<file path="src/rtl/qdrc_arb_pkg.sv">
`default_nettype none
//==============================================================================
// Module      : qdrc_arb_pkg
// Description : Shared types and constants for the two-port QDR controller
//               arbiter. It holds the arbiter FSM state encoding, the
//               requester port identifiers and the read-tag record carried
//               through the read-latency pipeline.
// Revision    : 1.0 - initial release
//==============================================================================
package qdrc_arb_pkg;

  // Arbiter FSM states.
  typedef enum logic [1:0] {
    ST_WAIT_RDY = 2'd0,
    ST_RUN      = 2'd1,
    ST_DRAIN    = 2'd2
  } arb_state_t;

  // Requester port identifiers (one bit selects the owner).
  localparam logic PORT0 = 1'b0;
  localparam logic PORT1 = 1'b1;

  // One tag per issued command slot: valid marks an issued read, and owner
  // names the requester that receives the returned word.
  typedef struct packed {
    logic valid;
    logic owner;
  } rd_tag_t;

endpackage : qdrc_arb_pkg
`default_nettype wire

</file>
<file path="src/rtl/qdrc_arb_tag_pipe.sv">
`default_nettype none
//==============================================================================
// Module      : qdrc_arb_tag_pipe
// Description : Read-tag shift register, DEPTH entries deep. A tag pushed on
//               one edge reaches the output entry DEPTH-1 edges later. The
//               output lines up with the controller's read-data-valid when
//               DEPTH equals the controller read latency and the push comes
//               from the registered read strobe.
// Revision    : 1.0 - initial release
//
// Ports:
//   clk      in   clock, rising edge
//   rst      in   synchronous active-high reset, empties the pipeline
//   i_push   in   a read was issued this cycle
//   i_owner  in   requester that issued the read
//   o_head   out  tag leaving the pipeline this cycle
//   o_empty  out  no valid tag anywhere in the pipeline
//==============================================================================
module qdrc_arb_tag_pipe
  import qdrc_arb_pkg::*;
#(
  parameter int DEPTH = 10
) (
  input  logic    clk,
  input  logic    rst,
  input  logic    i_push,
  input  logic    i_owner,
  output rd_tag_t o_head,
  output logic    o_empty
);

  rd_tag_t r_tags [DEPTH];

  // Entry DEPTH-1 is loaded and entry 0 is presented. A tag therefore sits in
  // the pipe for DEPTH cycles in total.
  always_ff @(posedge clk) begin
    if (rst) begin
      for (int i = 0; i < DEPTH; i++) begin
        r_tags[i] <= '0;
      end
    end else begin
      for (int i = 0; i < DEPTH - 1; i++) begin
        r_tags[i] <= r_tags[i+1];
      end
      r_tags[DEPTH-1] <= '{valid: i_push, owner: (i_push ? i_owner : PORT0)};
    end
  end

  assign o_head = r_tags[0];

  always_comb begin
    o_empty = 1'b1;
    for (int i = 0; i < DEPTH; i++) begin
      if (r_tags[i].valid) begin
        o_empty = 1'b0;
      end
    end
  end

endmodule : qdrc_arb_tag_pipe
`default_nettype wire

</file>
<file path="src/rtl/qdrc_arbiter.sv">
`default_nettype none
//==============================================================================
// Module      : qdrc_arbiter
// Description : Two-port arbiter in front of a QDR controller user interface.
//               Grants one requester per cycle, registers the command onto
//               the controller strobes/address/data, and routes returned read
//               words to their issuer through a tag pipeline matched to the
//               controller read latency. Issue is gated on phy_rdy. Outstanding
//               reads drain cleanly when readiness drops.
// Revision    : 1.0 - initial release
//
// Build option:
//   QDRC_ARB_FIXED_PRIO_EN  defined   -> port 0 always wins contention
//                           undefined -> round-robin between the ports
//
// Ports:
//   clk0, reset                 clock / synchronous active-high reset
//   phy_rdy                     controller calibrated and ready
//   reqN_vld/we/addr/wr_data    requester N command (held until reqN_ack)
//   reqN_ack                    combinational grant for requester N
//   reqN_rd_data/rd_dvld        read return to requester N
//   usr_rd_strb/wr_strb/addr/wr_data   registered command to controller
//   usr_rd_data/rd_dvld         read return from controller
//   busy                        not in RUN, or a read is in flight
//   rd_err                      sticky: controller dvld disagreed with tags
//==============================================================================
module qdrc_arbiter
  import qdrc_arb_pkg::*;
#(
  parameter int DATA_WIDTH = 36,
  parameter int ADDR_WIDTH = 21,
  parameter int RD_LATENCY = 10   // must match the controller, and be >= 2
) (
  input  logic                      clk0,
  input  logic                      reset,
  input  logic                      phy_rdy,
  input  logic                      req0_vld,
  input  logic                      req0_we,
  input  logic [ADDR_WIDTH-1:0]     req0_addr,
  input  logic [2*DATA_WIDTH-1:0]   req0_wr_data,
  output logic                      req0_ack,
  output logic [2*DATA_WIDTH-1:0]   req0_rd_data,
  output logic                      req0_rd_dvld,
  input  logic                      req1_vld,
  input  logic                      req1_we,
  input  logic [ADDR_WIDTH-1:0]     req1_addr,
  input  logic [2*DATA_WIDTH-1:0]   req1_wr_data,
  output logic                      req1_ack,
  output logic [2*DATA_WIDTH-1:0]   req1_rd_data,
  output logic                      req1_rd_dvld,
  output logic                      usr_rd_strb,
  output logic                      usr_wr_strb,
  output logic [ADDR_WIDTH-1:0]     usr_addr,
  output logic [2*DATA_WIDTH-1:0]   usr_wr_data,
  input  logic [2*DATA_WIDTH-1:0]   usr_rd_data,
  input  logic                      usr_rd_dvld,
  output logic                      busy,
  output logic                      rd_err
);

  localparam int c_WORD_W = 2 * DATA_WIDTH;

  arb_state_t              r_state;
  logic                    r_usr_rd_strb;
  logic                    r_usr_wr_strb;
  logic [ADDR_WIDTH-1:0]   r_usr_addr;
  logic [c_WORD_W-1:0]     r_usr_wr_data;
  logic                    r_iss_owner;
  logic                    r_rd_err;

  logic                    w_grant;
  logic                    w_sel;
  logic                    w_we;
  logic [ADDR_WIDTH-1:0]   w_addr;
  logic [c_WORD_W-1:0]     w_wr_data;
  rd_tag_t                 w_head;
  logic                    w_tag_empty;
  logic                    w_pipe_empty;

  //--------------------------------------------------------------------------
  // Port selection. w_sel is the port that wins if a grant happens.
  //--------------------------------------------------------------------------
`ifdef QDRC_ARB_FIXED_PRIO_EN
  always_comb begin
    w_sel = req0_vld ? PORT0 : PORT1;
  end
`else
  logic r_rr;

  always_comb begin
    if (req0_vld && req1_vld) begin
      w_sel = r_rr;
    end else begin
      w_sel = req0_vld ? PORT0 : PORT1;
    end
  end

  // Pointing at the non-granted port covers both cases: under contention it
  // alternates, and after a lone grant the other port gets the next tie.
  always_ff @(posedge clk0) begin
    if (reset) begin
      r_rr <= PORT0;
    end else if (w_grant) begin
      r_rr <= ~w_sel;
    end
  end
`endif

  // Grants only in RUN with the PHY still ready, so a phy_rdy drop blocks
  // issue in the same cycle, before the FSM has left RUN.
  assign w_grant  = (r_state == ST_RUN) && phy_rdy && !reset && (req0_vld || req1_vld);
  assign req0_ack = w_grant && (w_sel == PORT0);
  assign req1_ack = w_grant && (w_sel == PORT1);

  assign w_we      = (w_sel == PORT1) ? req1_we      : req0_we;
  assign w_addr    = (w_sel == PORT1) ? req1_addr    : req0_addr;
  assign w_wr_data = (w_sel == PORT1) ? req1_wr_data : req0_wr_data;

  //--------------------------------------------------------------------------
  // Read-tag pipeline, loaded from the registered read strobe so the tag
  // output lines up with usr_rd_dvld RD_LATENCY cycles after the strobe.
  //--------------------------------------------------------------------------
  qdrc_arb_tag_pipe #(
    .DEPTH   (RD_LATENCY)
  ) u_tag_pipe (
    .clk     (clk0),
    .rst     (reset),
    .i_push  (r_usr_rd_strb),
    .i_owner (r_iss_owner),
    .o_head  (w_head),
    .o_empty (w_tag_empty)
  );

  // A read on the strobe register has not reached the tag pipe yet, but it
  // is still in flight.
  assign w_pipe_empty = w_tag_empty && !r_usr_rd_strb;

  //--------------------------------------------------------------------------
  // FSM plus registered controller command outputs.
  //--------------------------------------------------------------------------
  always_ff @(posedge clk0) begin
    if (reset) begin
      r_state       <= ST_WAIT_RDY;
      r_usr_rd_strb <= 1'b0;
      r_usr_wr_strb <= 1'b0;
      r_usr_addr    <= '0;
      r_usr_wr_data <= '0;
      r_iss_owner   <= PORT0;
      r_rd_err      <= 1'b0;
    end else begin
      case (r_state)
        ST_WAIT_RDY: if (phy_rdy)      r_state <= ST_RUN;
        ST_RUN:      if (!phy_rdy)     r_state <= ST_DRAIN;
        ST_DRAIN:    if (w_pipe_empty) r_state <= ST_WAIT_RDY;
        default:                       r_state <= ST_WAIT_RDY;
      endcase

      r_usr_rd_strb <= w_grant && !w_we;
      r_usr_wr_strb <= w_grant &&  w_we;
      if (w_grant) begin
        r_usr_addr    <= w_addr;
        r_usr_wr_data <= w_wr_data;
        r_iss_owner   <= w_sel;
      end

      if (usr_rd_dvld != w_head.valid) begin
        r_rd_err <= 1'b1;
      end
    end
  end

  assign usr_rd_strb = r_usr_rd_strb;
  assign usr_wr_strb = r_usr_wr_strb;
  assign usr_addr    = r_usr_addr;
  assign usr_wr_data = r_usr_wr_data;
  assign rd_err      = r_rd_err;

  //--------------------------------------------------------------------------
  // Read return routing.
  //--------------------------------------------------------------------------
  assign req0_rd_data = usr_rd_data;
  assign req1_rd_data = usr_rd_data;
  assign req0_rd_dvld = usr_rd_dvld && w_head.valid && (w_head.owner == PORT0);
  assign req1_rd_dvld = usr_rd_dvld && w_head.valid && (w_head.owner == PORT1);

  assign busy = (r_state != ST_RUN) || !w_pipe_empty;

endmodule : qdrc_arbiter
`default_nettype wire

</file>
<file path="config.mk">
export PLATFORM = ihp-sg13g2
export DESIGN_NAME = qdrc_arbiter
export DESIGN_NICKNAME = d
export VERILOG_FILES = /design/src/rtl/qdrc_arb_pkg.sv /design/src/rtl/qdrc_arb_tag_pipe.sv /design/src/rtl/qdrc_arbiter.sv
export SDC_FILE = /design/constraint.sdc
export NUM_CORES = 1
export LEC_CHECK = 0
export BUFFER_PORTS_ARGS = -buffer_cell sg13g2_buf_2
export CAP_MARGIN = 20
export CORE_ASPECT_RATIO = 0.5
export CORE_MARGIN = 20
export CORE_UTILIZATION = 45
export DETAILED_ROUTE_END_ITERATION = 12
export PLACE_DENSITY = 0.87
export SLEW_MARGIN = 15
export SYNTH_ARGS = -nofsm -noshare
export SYNTH_HDL_FRONTEND = slang
export SYNTH_SLANG_ARGS = --single-unit
export TNS_END_PERCENT = 20
</file>
<file path="constraint.sdc">
create_clock -name clk0 -period 1.92 [get_ports clk0]
set_input_delay 0 -clock clk0 [delete_from_list [all_inputs] [get_ports clk0]]
set_output_delay 0 -clock clk0 [all_outputs]
set_load 0.02 [all_outputs]
</file>
<file path="ihp-sg13g2_excerpts/config.mk">
# Some lines of ihp-sg13g2/config.mk
# A value set with ?= is a default, which the design's own settings replace.
export DONT_USE_CELLS += \
sg13g2_lgcp_1 \
sg13g2_sighold \
sg13g2_slgcp_1 \
sg13g2_dfrbp_2
export IO_PLACER_V ?= Metal2
export IO_PLACER_H ?= Metal3
export MIN_ROUTING_LAYER    ?= Metal2
export MAX_ROUTING_LAYER    ?= Metal5
</file>
<file path="ihp-sg13g2_excerpts/tech.lef">
# Some lines of ihp-sg13g2/lef/sg13g2_tech.lef
LAYER Metal1
  TYPE ROUTING ;
  DIRECTION HORIZONTAL ;
  PITCH 0.42 ;
  WIDTH 0.16 ;
END Metal1
LAYER Metal2
  TYPE ROUTING ;
  DIRECTION VERTICAL ;
  PITCH 0.48 ;
  WIDTH 0.20 ;
END Metal2
LAYER Metal3
  TYPE ROUTING ;
  DIRECTION HORIZONTAL ;
  PITCH 0.42 ;
  WIDTH 0.20 ;
END Metal3
LAYER Metal4
  TYPE ROUTING ;
  DIRECTION VERTICAL ;
  PITCH 0.48 ;
  WIDTH 0.20 ;
END Metal4
LAYER Metal5
  TYPE ROUTING ;
  DIRECTION HORIZONTAL ;
  PITCH 0.42 ;
  WIDTH 0.20 ;
END Metal5
# Some lines of ihp-sg13g2/lef/sg13g2_stdcell.lef
SITE CoreSite
  CLASS CORE ;
  SIZE 0.48 BY 3.78 ;
END CoreSite
</file>
<file path="ihp-sg13g2_excerpts/setRC.tcl">
# Some lines of ihp-sg13g2/setRC.tcl
# kohm/um and pF/um, for estimates until the routed wires are extracted.
set_layer_rc -layer Metal2 -resistance 2.53519E-03 -capacitance 1.69121E-04
set_layer_rc -layer Metal3 -resistance 1.54329E-03 -capacitance 1.82832E-04
set_layer_rc -layer Metal4 -resistance 6.31424E-04 -capacitance 1.66454E-04
set_layer_rc -layer Metal5 -resistance 6.84051E-04 -capacitance 8.57431E-05
set_wire_rc -signal -resistance 2.07259E-03 -capacitance 1.73072E-04
set_wire_rc -clock -resistance 2.48603E-03 -capacitance 1.44812E-04
</file>
<file path="ihp-sg13g2_excerpts/cells.lib">
/* Parts of the Liberty data used for synthesis and timing (excerpt, values as in the source).
   Cells: for some kinds of gate, the type with the most total area after synthesis of run 1. Some
   cells of the worst setup path after layout of run 1 are included. Some of that path's arcs have
   their delay table, with only the index points near the path's slews and loads. Everything else is
   left out. */
/* ihp-sg13g2/lib/sg13g2_stdcell_typ_1p20V_25C.lib */
library (sg13g2_stdcell_typ_1p20V_25C) {
  delay_model : table_lookup;
  capacitive_load_unit (1,pf);
  leakage_power_unit : "1pW";
  time_unit : "1ns";
  voltage_unit : "1V";
  nom_temperature : 25;
  nom_voltage : 1.2;
  operating_conditions (sg13g2_stdcell_typ_1p20V_25C) {
    process : 1;
    temperature : 25;
    voltage : 1.2;
  }
  lu_table_template (TIMING_DELAY_7x7ds1) {
    variable_1 : input_net_transition;
    variable_2 : total_output_net_capacitance;
  }
  cell (sg13g2_buf_1) {
    area : 7.2576;
    cell_leakage_power : 110.317;
    pin (X) {
      direction : "output";
      function : "A";
    }
    pin (A) {
      direction : "input";
      capacitance : 0.00226339;
    }
  }
  cell (sg13g2_buf_2) {
    area : 9.072;
    pin (X) {
      direction : "output";
      function : "A";
      timing () {
        related_pin : "A";
        timing_sense : positive_unate;
        timing_type : combinational;
        cell_rise (TIMING_DELAY_7x7ds1) {
          index_1 ("0.0186, 0.0966");
          index_2 ("0.0468, 0.078");
          values ( \
            "0.126202, 0.169967", \
            "0.164723, 0.20844" \
          );
        }
      }
    }
    pin (A) {
      direction : "input";
      capacitance : 0.00261926;
    }
  }
  cell (sg13g2_dfrbpq_1) {
    area : 48.9888;
    cell_leakage_power : 510.516;
    pin (Q) {
      direction : "output";
      function : "IQ";
      timing () {
        related_pin : "CLK";
        timing_sense : non_unate;
        timing_type : rising_edge;
        cell_fall (TIMING_DELAY_7x7ds1) {
          index_1 ("0.0186, 0.0966");
          index_2 ("0.001, 0.0234, 0.039");
          values ( \
            "0.154285, 0.209118, 0.243731", \
            "0.191894, 0.246853, 0.281603" \
          );
        }
      }
    }
    pin (CLK) {
      direction : "input";
      capacitance : 0.00276968;
    }
    pin (D) {
      direction : "input";
      capacitance : 0.00141962;
    }
    pin (RESET_B) {
      direction : "input";
      capacitance : 0.00508666;
    }
    ff (IQ,IQN) {
      clear : "RESET_B'";
      clocked_on : "CLK";
      next_state : "D";
    }
  }
  cell (sg13g2_dlygate4sd3_1) {
    area : 16.3296;
    pin (X) {
      direction : "output";
      function : "A";
      timing () {
        related_pin : "A";
        timing_sense : positive_unate;
        timing_type : combinational;
        cell_fall (TIMING_DELAY_7x7ds1) {
          index_1 ("0.0186, 0.0966");
          index_2 ("0.001, 0.0234");
          values ( \
            "0.35893, 0.437052", \
            "0.402075, 0.480173" \
          );
        }
      }
    }
    pin (A) {
      direction : "input";
      capacitance : 0.00150175;
    }
  }
  cell (sg13g2_nand3_1) {
    area : 9.072;
    cell_leakage_power : 87.1848;
    pin (Y) {
      direction : "output";
      function : "!(A*B*C)";
      timing () {
        related_pin : "B";
        timing_sense : negative_unate;
        timing_type : combinational;
        cell_fall (TIMING_DELAY_7x7ds1) {
          index_1 ("0.0186, 0.0966");
          index_2 ("0.001, 0.0234");
          values ( \
            "0.0533148, 0.188643", \
            "0.0793009, 0.223065" \
          );
        }
      }
    }
    pin (A) {
      direction : "input";
      capacitance : 0.00287977;
    }
    pin (B) {
      direction : "input";
      capacitance : 0.00300949;
    }
    pin (C) {
      direction : "input";
      capacitance : 0.00297917;
    }
  }
  cell (sg13g2_nand3b_1) {
    area : 12.7008;
    pin (Y) {
      direction : "output";
      function : "!(!A_N*B*C)";
      timing () {
        related_pin : "A_N";
        timing_sense : positive_unate;
        timing_type : combinational;
        cell_rise (TIMING_DELAY_7x7ds1) {
          index_1 ("0.0966, 0.174");
          index_2 ("0.001, 0.0234");
          values ( \
            "0.088347, 0.153572", \
            "0.109583, 0.17525" \
          );
        }
      }
    }
    pin (A_N) {
      direction : "input";
      capacitance : 0.00222256;
    }
    pin (B) {
      direction : "input";
      capacitance : 0.00297309;
    }
    pin (C) {
      direction : "input";
      capacitance : 0.00298984;
    }
  }
  cell (sg13g2_nor2b_1) {
    area : 9.072;
    cell_leakage_power : 130.258;
    pin (Y) {
      direction : "output";
      function : "!(A+!B_N)";
    }
    pin (A) {
      direction : "input";
      capacitance : 0.00292348;
    }
    pin (B_N) {
      direction : "input";
      capacitance : 0.00226593;
    }
  }
  cell (sg13g2_nor3_2) {
    area : 16.3296;
    pin (Y) {
      direction : "output";
      function : "!(A+B+C)";
      timing () {
        related_pin : "A";
        timing_sense : negative_unate;
        timing_type : combinational;
        cell_rise (TIMING_DELAY_7x7ds1) {
          index_1 ("0.0186, 0.0966, 0.174");
          index_2 ("0.001, 0.0468");
          values ( \
            "0.0698204, 0.274513", \
            "0.0948904, 0.301871", \
            "0.109775, 0.323608" \
          );
        }
      }
    }
    pin (A) {
      direction : "input";
      capacitance : 0.00575969;
    }
    pin (B) {
      direction : "input";
      capacitance : 0.0057518;
    }
    pin (C) {
      direction : "input";
      capacitance : 0.00557185;
    }
  }
}
</file>
Cells and area after synthesis of run 1, for the excerpt's cell types
{ "synth_cell_usage": {"columns": ["cell", "n", "total_area_um2"], "rows": [
  ["dfrbpq_1", 120, 5878.7],
  ["nand3_1", 187, 1696.5],
  ["nand3b_1", 94, 1193.9],
  ["buf_1", 151, 1095.9],
  ["buf_2", 20, 181.4],
  ["nor2b_1", 19, 172.4],
  ["nor3_2", 1, 16.3],
  ["other types (18)", 154, 1850.7],
  ["all cells", 746, 12085.7]
]} }

Worst setup path after layout of run 1, arc by arc
With extracted wires. A load is pins plus wire; the timer also models wire resistance, so a delay can differ from the table's value at that load.
{ "layout_launch": {"kind": "register to register", "launch_clock_arrival_ns": 0.3649} }
{ "layout_arcs": {"columns": ["cell", "arc", "edges", "input_wire_delay_ns", "input_transition_ns", "fanout", "load_cap_pF", "cell_delay_ns", "out_arrival_ns"], "rows": [
  ["dfrbpq_1", "CLK to Q", "rise to fall", 0.0000, 0.0258, 3, 0.0136, 0.1886, 0.5535],
  ["nand2b_2", "A_N to Y", "fall to fall", 0.0001, 0.0499, 5, 0.0322, 0.1701, 0.7237],
  ["nor3_2", "A to Y", "fall to rise", 0.0004, 0.1118, 5, 0.0287, 0.2238, 0.9480],
  ["buf_1", "A to X", "rise to rise", 0.0002, 0.2091, 1, 0.0035, 0.1178, 1.0659],
  ["buf_2", "A to X", "rise to rise", 0.0000, 0.0316, 7, 0.0484, 0.1346, 1.2005],
  ["buf_1", "A to X", "rise to rise", 0.0003, 0.1054, 6, 0.0311, 0.1728, 1.3736],
  ["buf_1", "A to X", "rise to rise", 0.0006, 0.1326, 6, 0.0279, 0.1715, 1.5457],
  ["nand3b_1", "A_N to Y", "rise to rise", 0.0002, 0.1199, 1, 0.0056, 0.1082, 1.6542],
  ["nand3_1", "B to Y", "rise to fall", 0.0001, 0.0551, 1, 0.0054, 0.0929, 1.7471],
  ["dlygate4sd3_1", "A to X", "fall to fall", 0.0000, 0.0727, 1, 0.0111, 0.4238, 2.1710]
]} }
{ "layout_capture": {"arrival_ns": 2.1713, "t_required_ns": 2.1607, "slack_ns": -0.0105} }

==> results of run 1 <==
## logic make-up after synthesis
logic type	after synthesis	share of synthesized area
other	1	0.000601
flip-flops	120	0.486
AO/OA/AOI/OAI	4	0.00300
multiplexers	1	0.00150
AND/OR/NAND/NOR	418	0.330
buffers and inverters	202	0.179
## sequential cells by signal, summed over array words and instances, names as in the netlist
register	cells
r_iss_owner	1
r_rr	1
r_state	2
rd_err	1
u_tag_pipe.r_tags	20
usr_addr	21
usr_rd_strb	1
usr_wr_data	72
usr_wr_strb	1
## report_power, final
group | internal (mW) | switching, mW | total, mW
Clock | 2.48 | 1.07 | 3.55
Combinational | 0.379 | 0.297 | 0.677
Sequential | 3.48 | 0.0318 | 3.52
## per-stage QoR
stage | std cells | power, mW
6_report | 1302 | 7.75
5_1_grt | 1302 | 7.92
4_1_cts | 1299 | 7.63
3_5_place_dp | 1049 | 3.96
3_3_place_gp | 1049 | 3.94
2_1_floorplan | 865 | 3.90
## routing by layer
layer,part of all wire,vias up,GRT usage
Metal3,0.30,756,0.144
Metal4,0.16,11,0.0433
Metal1,-,3462,-
Metal2,0.54,3967,0.377
Metal5,0.00080,-,0
## cell type report
| class | instances | area, µm² | area share |
|---|---|---|---|
| inverters | 2 | 10.9 | 0.000576 |
| clock inverters | 8 | 43.5 | 0.00230 |
| multi-input cells | 423 | 4050 | 0.214 |
| tie cells | 120 | 871 | 0.0461 |
| repair buffers | 580 | 6550 | 0.346 |
| clock buffers | 49 | 1500 | 0.0796 |
| flip-flops and latches | 120 | 5880 | 0.311 |
## cells in the final DEF, fill, tap and decap left out, drive strengths merged
cell | netlist | final
buf | 200 | 436
dlygate4sd3 | 0 | 193
nand3 | 187 | 187
dfrbpq | 120 | 120
tiehi | 1 | 120
nand2 | 94 | 94
nand3b | 94 | 94
nor2b | 19 | 19
inv | 2 | 10
nor2 | 5 | 5
nand2b | 5 | 5
and2 | 4 | 4
nor4 | 4 | 4
or2 | 3 | 3
a21oi | 3 | 3
nor3 | 2 | 2
and3 | 1 | 1
mux2 | 1 | 1
o21ai | 1 | 1
## worst min path at each step
stage          slack, ns  cells past startpoint             from          endpoint
3_3_place_gp      0.0001                      0  usr_rd_data[14]  req0_rd_data[14]
6_report         0.00002                      0  usr_rd_data[64]  req0_rd_data[64]
2_1_floorplan       0.09                      1   usr_rd_data[0]   req0_rd_data[0]
3_5_place_dp      0.0001                      0  usr_rd_data[14]  req0_rd_data[14]
4_1_cts           0.0001                      0  usr_rd_data[14]  req0_rd_data[14]
5_1_grt           0.0002                      0  usr_rd_data[58]  req0_rd_data[58]
## what timing repair did
action                                  in CTS  in global routing
gates resized for setup                      0                 10
setup buffers                                0                  3
hold buffers                               193                  0
hold endpoints to repair                   103                  0
endpoints found under the setup margin       0                 38
## critical path, cell delays in order, from the launching register on
cell           delay, ns
dfrbpq_1            0.19
nand2b_2            0.17
nor3_2              0.22
buf_1               0.12
buf_2               0.13
buf_1               0.17
buf_1               0.17
nand3b_1            0.11
nand3_1             0.09
dlygate4sd3_1       0.42
==> reports/results.ini, run 1 <==
[placed_design]
dp_slack_ns=0.464
gp_congestion=0.537
io_buffers=294
place_hpwl_um=27000
placed_area_um2=14200

[sta]
slew_headroom=0.860
fmax_mhz=518
tightest_slew_ns=0.351
setup_viol=2
finalCritPeriodShare=1.01
finalClockSkew_ns=0.00910
timing.final.hold_violations=0
holdWs_ns=0.0000219
worst_slack_ns=-0.0105
period_needed_ns=1.93
slew_violations=0
tns_ns=-0.0108
drv_fanout=1

[routing]
wl_metal2_um=24200
drtPass1Iterations=5
post-route-drc-count=0
wire_per_inst_um=34.4
wl_metal3_um=13500
wl_metal4_um=7060
route.vias.total=8196
drt_wl_total_um=44800
final_antenna_net_count=0
detail_route.iter0.violations=767
drt-vias-per-instance=6.29

[clock_tree]
cts_buffers=49
clk_pin_slew_ns=0.03
cts.htree.levels=5
root_buffer=buf_8
clock_latency_ns=0.37
clockBufferDepth=3
cts_tree=built
clock-sinks=120

[critical_path]
crit-reg2reg-launch=r_state[1]$_SDFFE_PP0P_
r2r-end=usr_wr_data[55]$_SDFFE_PP0P_
crit_start=r_state[1]$_SDFFE_PP0P_
worstPathRequired_ns=2.16
r2r_cells=9
crit_end=usr_wr_data[55]$_SDFFE_PP0P_
r2r_slack_ns=-0.01
startpoint_type=register
arrival_ns=2.17
crit_path_max_fanout=7
critPathKind=register to register
endpoint_kind=register

[global_route]
grt_pass1_vias=7861
grt_start_max_net_pins=17
grt_pass1_wl_um=62900
grt_overflow=0
antenna_found_initial=0
grt_use_total=0.133

[min_path]
hold_path_class=input pin to primary output

[synthesis]
ys_top_cells_by_area=dfrbpq_1 49%, nand3_1 14%, nand3b_1 9.9%, buf_1 9.1%, nand2_1 5.6%
synth-seq-area-share=0.486
synth_top_area_frac=0.486
yosysMostFrequentCell=nand3_1
yosysTopAreaCell=dfrbpq_1
synth_common_cells=187 x nand3_1, 151 x buf_1, 120 x dfrbpq_1, 94 x nand2_1, 94 x nand3b_1
syn_inst=746
syn_area_um2=12100
syn_area_per_cell_um2=16.2
synth-main-ff-cell=dfrbpq_1
yosys_warnings=1
synth.distinct_cells=25
synth-seq-cells=120

[final_layout]
final_layout_size_suffix_gt1_frac=0.279
antenna_cells=0
nFillCells=928
final_cell_area_um2=18900
final_util=0.745
nets=1562
areaGrowthSynthToFinish_pct=56.4

[power_and_ir_drop]
peakVddDrop_mv=10.4
p_per_area_nw_per_um2=410
p_leak_nw=620

[outcome]
outcome=finished with violations
violations=max-fanout violations, negative setup slack

[floorplan]
start_util=0.477
die_area_um2=42400
fp.dieW_um=272
ioPinCount=511
rows=29
tap_cells=0
fp.dieH_um=156
coreArea_um2=25400

[run]
maxCapViolCount=0

(Power assumes the default switching activity.)
==> inputs of run 2 (changes only) <==
BUFFER_PORTS_ARGS = -buffer_cell sg13g2_buf_4   (was -buffer_cell sg13g2_buf_2)
CORE_UTILIZATION = 40   (was 45)
PLACE_DENSITY = 0.79   (was 0.87)
==> reports/results.ini, run 2 (synthesis results as in run 1) <==
[sta]
period_needed_ns=1.82  ; -0.110 ns
slew_violations=0  ; unchanged
setup_viol=0  ; -2
tightest_slew_ns=0.222  ; -0.129 ns
rsz0062_at_grt=false
finalCritPeriodShare=0.948  ; -0.0573
finalClockSkew_ns=0.00999  ; +0.000893 ns
holdWs_ns=0.0000238  ; +0.00000189 ns
drv_fanout=1  ; unchanged
tns_ns=0  ; +0.0108 ns
slew_headroom=0.911  ; +0.0513
fmax_mhz=549  ; +6.0%
worst_slack_ns=0.0995  ; +0.110 ns
timing.final.hold_violations=0  ; unchanged

[global_route]
grt_start_max_net_pins=17  ; unchanged
antenna_found_initial=0  ; unchanged
grt_use_total=0.127  ; -0.00615
grt_pass1_wl_um=65600  ; +4.3%
grt_overflow=0  ; unchanged
grt_pass1_vias=7726  ; -1.7%

[routing]
drtPass1Iterations=5  ; unchanged
drt-vias-per-instance=6.16  ; -2.2%
post-route-drc-count=0  ; unchanged
route.vias.total=8016  ; -2.2%
wire_per_inst_um=34.9  ; +1.6%
drt_wl_total_um=45500  ; +1.6%
detail_route.iter0.violations=790  ; +3.0%
final_antenna_net_count=0  ; unchanged

[floorplan]
die_area_um2=46600  ; +9.9%
start_util=0.420  ; -0.0560
ioPinCount=511  ; unchanged
tap_cells=0  ; unchanged
coreArea_um2=28700  ; +13%
rows=31  ; +6.9%
fp.dieH_um=163  ; +4.5%
fp.dieW_um=286  ; +5.2%

[final_layout]
layout_commonest_cell=buf_4
nFillCells=1117  ; +20%
finalNonFillerCells=1302  ; unchanged
final_cell_area_um2=20500  ; +8.5%
areaGrowthSynthToFinish_pct=69.7
antenna_cells=0  ; unchanged
largest_reg_flops=72  ; unchanged
final_util=0.714  ; -0.0317
final_layout_size_suffix_gt1_frac=0.281  ; +0.00230
mostFrequentLayoutCells=295 x buf_4, 195 x dlygate4sd3_1, 187 x nand3_1
nets=1562  ; unchanged

[min_path]
holdPathEnd=req1_rd_data[5]
worst_hold_path.num_cells=0  ; unchanged
hp-start=usr_rd_data[5]
hold_path_class=input pin to primary output

[placed_design]
place_hpwl_um=28600  ; +6.0%
io_buffers=294  ; unchanged
dp_slack_ns=0.476  ; +0.0121 ns
placed_area_um2=15700  ; +11%
placed_cells=1049  ; unchanged
gp_congestion=0.505  ; -6.0%

[critical_path]
r2r_cells=8  ; -1
path_buf_inv=4  ; -1
crit_path_max_fanout=8  ; +1
worstSetupPathDepth=8  ; -1
worstPathRequired_ns=2.15  ; about the same
critPathKind=register to register
cpMaxStageDelayCell=dlygate4sd3_1
critPathMostFrequentCell=buf_2
crit_chain=nand2b_2 > nor3_2 > buf_2 > buf_2 > buf_1 > nand3b_1 > nand3_1 > dlygate4sd3_1
endpoint_kind=register
cp_top_family=buffers and inverters
max_stage_delay_ns=0.42  ; about the same
startpoint_type=register
arrival_ns=2.05  ; -0.12 ns
r2r-end=usr_wr_data[35]$_SDFFE_PP0P_
crit-reg2reg-launch=r_state[1]$_SDFFE_PP0P_
r2r_slack_ns=0.1  ; +0.11 ns

[power_and_ir_drop]
p_leak_nw=769  ; +24%
peakVddDrop_mv=4.56  ; -56%
p_per_area_nw_per_um2=383  ; -6.5%
total_power_mw=7.86  ; +1.5%

[clock_tree]
cts_buffers=49  ; unchanged
cts.htree.levels=5  ; unchanged
clock_latency_ns=0.36  ; about the same
cts_tree=built
clockBufferDepth=3  ; unchanged
clk_pin_slew_ns=0.02  ; about the same
clock-sinks=120  ; unchanged
root_buffer=buf_8

[outcome]
outcome=finished with violations
violations=max-fanout violations

[run]
maxCapViolCount=0  ; unchanged

==> run 2: area by class of cell <==
| class | instances | area (µm²) | share of cell area |
|---|---|---|---|
| Timing Repair Buffer | 580 | 8150 | 0.397 |
| Multi-Input combinational cell | 423 | 4050 | 0.198 |
| Clock buffer | 49 | 1500 | 0.0733 |
| Sequential cell | 120 | 5880 | 0.287 |
| Clock inverter | 8 | 43.5 | 0.00212 |
| Inverter | 2 | 10.9 | 0.000531 |
| Tie cell | 120 | 871 | 0.0425 |
==> run 2: how the worst max path moves through the flow <==
stage                                 start                            to
global route        r_state[1]$_SDFFE_PP0P_   usr_wr_data[0]$_SDFFE_PP0P_
global placement    r_state[1]$_SDFFE_PP0P_  usr_wr_data[68]$_SDFFE_PP0P_
floorplan           r_state[1]$_SDFFE_PP0P_  usr_wr_data[43]$_SDFFE_PP0P_
finish              r_state[1]$_SDFFE_PP0P_  usr_wr_data[35]$_SDFFE_PP0P_
CTS                 r_state[1]$_SDFFE_PP0P_  usr_wr_data[14]$_SDFFE_PP0P_
detailed placement  r_state[1]$_SDFFE_PP0P_  usr_wr_data[47]$_SDFFE_PP0P_
==> run 2: what timing repair did <==
item                                    4_1_cts  5_1_grt
endpoints found under the setup margin        0       90
gates resized for setup                       0       16
setup buffers                                 0        1
endpoints found under the hold margin       103        0
hold buffers                                195        0
==> run 2: power breakdown <==
group          switching [mW]  internal [mW]
Clock                    1.06           2.48
Combinational           0.305          0.494
Sequential             0.0327           3.49
==> run 2: worst register-to-register path: cells and delay by family (launching register included) <==
| family | cells | stage delay [ns] |
|---|---|---|
| DFF | 1 | 0.20 |
| and+or+nand+nor | 4 | 0.55 |
| buffers and inverters | 4 | 0.94 |
==> run 2: metal layers <==
layer	track usage	wire length (µm)
Metal5	0	32
Metal2	0.382	26600
Metal4	0.0317	5950
Metal3	0.128	13000
==> inputs of run 3 (changes only) <==
RECOVER_POWER = 100   (was default)
==> reports/results.ini, run 3 (synthesis results as in run 1) <==
[floorplan]
fp.dieH_um=163  ; unchanged
coreArea_um2=28700  ; unchanged
start_util=0.420  ; unchanged
tap_cells=0  ; unchanged
fp.dieW_um=286  ; unchanged
ioPinCount=511  ; unchanged
die_area_um2=46600  ; unchanged
rows=31  ; unchanged

[routing]
wire_per_inst_um=34.9  ; -0.20%
drtPass1Iterations=5  ; unchanged
final_antenna_net_count=0  ; unchanged
detail_route.iter0.violations=822  ; +4.1%
post-route-drc-count=0  ; unchanged
drt_wl_total_um=45400  ; -0.20%
drt-vias-per-instance=6.17  ; +0.24%
route.vias.total=8035  ; +0.24%

[sta]
finalCritPeriodShare=0.944  ; -0.00448
setup_viol=0  ; unchanged
timing.final.hold_violations=0  ; unchanged
tightest_slew_ns=0.222  ; -0.000573 ns
rsz0062_at_grt=false
tns_ns=0  ; unchanged
finalClockSkew_ns=0.00901  ; -0.000978 ns
worst_slack_ns=0.108  ; +0.00861 ns
slew_headroom=0.912  ; about the same
slew_violations=0  ; unchanged
period_needed_ns=1.81  ; -0.00861 ns
drv_fanout=1  ; unchanged
fmax_mhz=552  ; +0.48%

[global_route]
busiest_layer=Metal2
grt_use_metal4=0.0317  ; unchanged
grt_use_total=0.127  ; unchanged
use_metal2=0.382  ; unchanged
antenna_found_initial=0  ; unchanged
grt_pass1_vias=7726  ; unchanged
grt_overflow=0  ; unchanged
grtUsagemetal3=0.128  ; unchanged
grt_start_max_net_pins=17  ; unchanged
grt_pass1_wl_um=65600  ; unchanged

[outcome]
violations=max-fanout violations
outcome=finished with violations

[placed_design]
gp_congestion=0.505  ; unchanged
dp_slack_ns=0.476  ; unchanged
placed_area_um2=15700  ; unchanged
place_hpwl_um=28600  ; unchanged
io_buffers=294  ; unchanged

[clock_tree]
cts_buffers=49  ; unchanged
clockBufferDepth=3  ; unchanged
cts_tree=built
clock_latency_ns=0.36  ; about the same
clk_pin_slew_ns=0.02  ; about the same
cts.htree.levels=5  ; unchanged
root_buffer=buf_8
clock-sinks=120  ; unchanged

[final_layout]
mostFrequentLayoutCells=195 x dlygate4sd3_1, 195 x buf_4, 187 x nand3_1
largest_reg_flops=72  ; unchanged
final_util=0.688  ; -0.0254
antenna_cells=0  ; unchanged
final_cell_area_um2=19800  ; -3.6%
areaGrowthSynthToFinish_pct=63.7
nets=1562  ; unchanged
final_layout_size_suffix_gt1_frac=0.204  ; -0.0776
nFillCells=1201  ; +7.5%

[critical_path]
crit_chain=nand2b_2 > nor3_2 > buf_2 > buf_2 > buf_1 > nand3b_1 > nand3_1 > dlygate4sd3_1
arrival_ns=2.04  ; about the same
critPathMostFrequentCell=buf_2
worstPathRequired_ns=2.15  ; about the same
startpoint_type=register
endpoint_kind=register
max_stage_delay_ns=0.42  ; about the same
critPathKind=register to register
crit_path_max_fanout=8  ; unchanged
cpMaxStageDelayCell=dlygate4sd3_1

[min_path]
hold_path_class=input pin to primary output

[power_and_ir_drop]
p_per_area_nw_per_um2=395  ; +3.0%
peakVddDrop_mv=4.70  ; +3.0%
p_leak_nw=785  ; +2.1%

[run]
maxCapViolCount=0  ; unchanged

run 3: cell types whose count changed in the layout (fill, tap and decap cells not counted):
cell	delta
buf_1	+100
buf_4	-100
nand2b_1	+1
nand2b_2	-1
run 3: per-stage QoR:
step	hold slack (ns)	instances	power [mW]
global route	0.000193	1302	7.98
detailed placement	0.000108	1049	4.08
floorplan	0.0914	865	3.90
finish	0.0000238	1302	7.81
CTS	0.000108	1301	7.77
global placement	0.000108	1049	4.07
run 3: what timing repair did:
item | CTS | global route
endpoints found under the setup margin | 0 | 90
endpoints found under the hold margin | 103 | 0
hold buffers | 195 | 0
setup buffers | 0 | 1
gates resized for setup | 0 | 16
run 3: path summary, 6_finish.rpt:
kind	startpoint	endpoint	slack (ns)	depth (start not counted)
setup reg to reg	r_state[1]$_SDFFE_PP0P_	usr_wr_data[35]$_SDFFE_PP0P_	0.11	8
hold / removal	usr_rd_data[5]	req1_rd_data[5]	0.00002	0
hold reg to reg	u_tag_pipe.r_tags[2][0]$_SDFF_PP0_	u_tag_pipe.r_tags[1][0]$_SDFF_PP0_	0.26	1
setup / recovery	r_state[1]$_SDFFE_PP0P_	usr_wr_data[35]$_SDFFE_PP0P_	0.11	8
run 3: layer usage:
layer   routed length, µm  vias to the layer above
Metal1                  -                     3472
Metal5                  4                        -
Metal4               6210                        2
Metal3              12900                      682
Metal2              26300                     3879
run 3: layout make-up:
cell class              instances  area, µm²  share of cell area
repair buffers                580       7420               0.375
multi-input cells             423       4050               0.205
tie cells                     120        871              0.0440
clock buffers                  49       1500              0.0760
inverters                       2       10.9            0.000550
clock inverters                 8       43.5             0.00220
flip-flops and latches        120       5880               0.297
run 3: power breakdown:
group | switching [mW] | internal (mW)
clock network | 1.06 | 2.48
logic | 0.304 | 0.449
registers | 0.0287 | 3.48
total | 1.40 | 6.41
run 3: worst max-delay path: cells and delay by family (launching register included):
| family | cells | cell delay, ns |
|---|---|---|
| flops | 1 | 0.20 |
| simple gates | 4 | 0.55 |
| buf+inv | 4 | 0.94 |
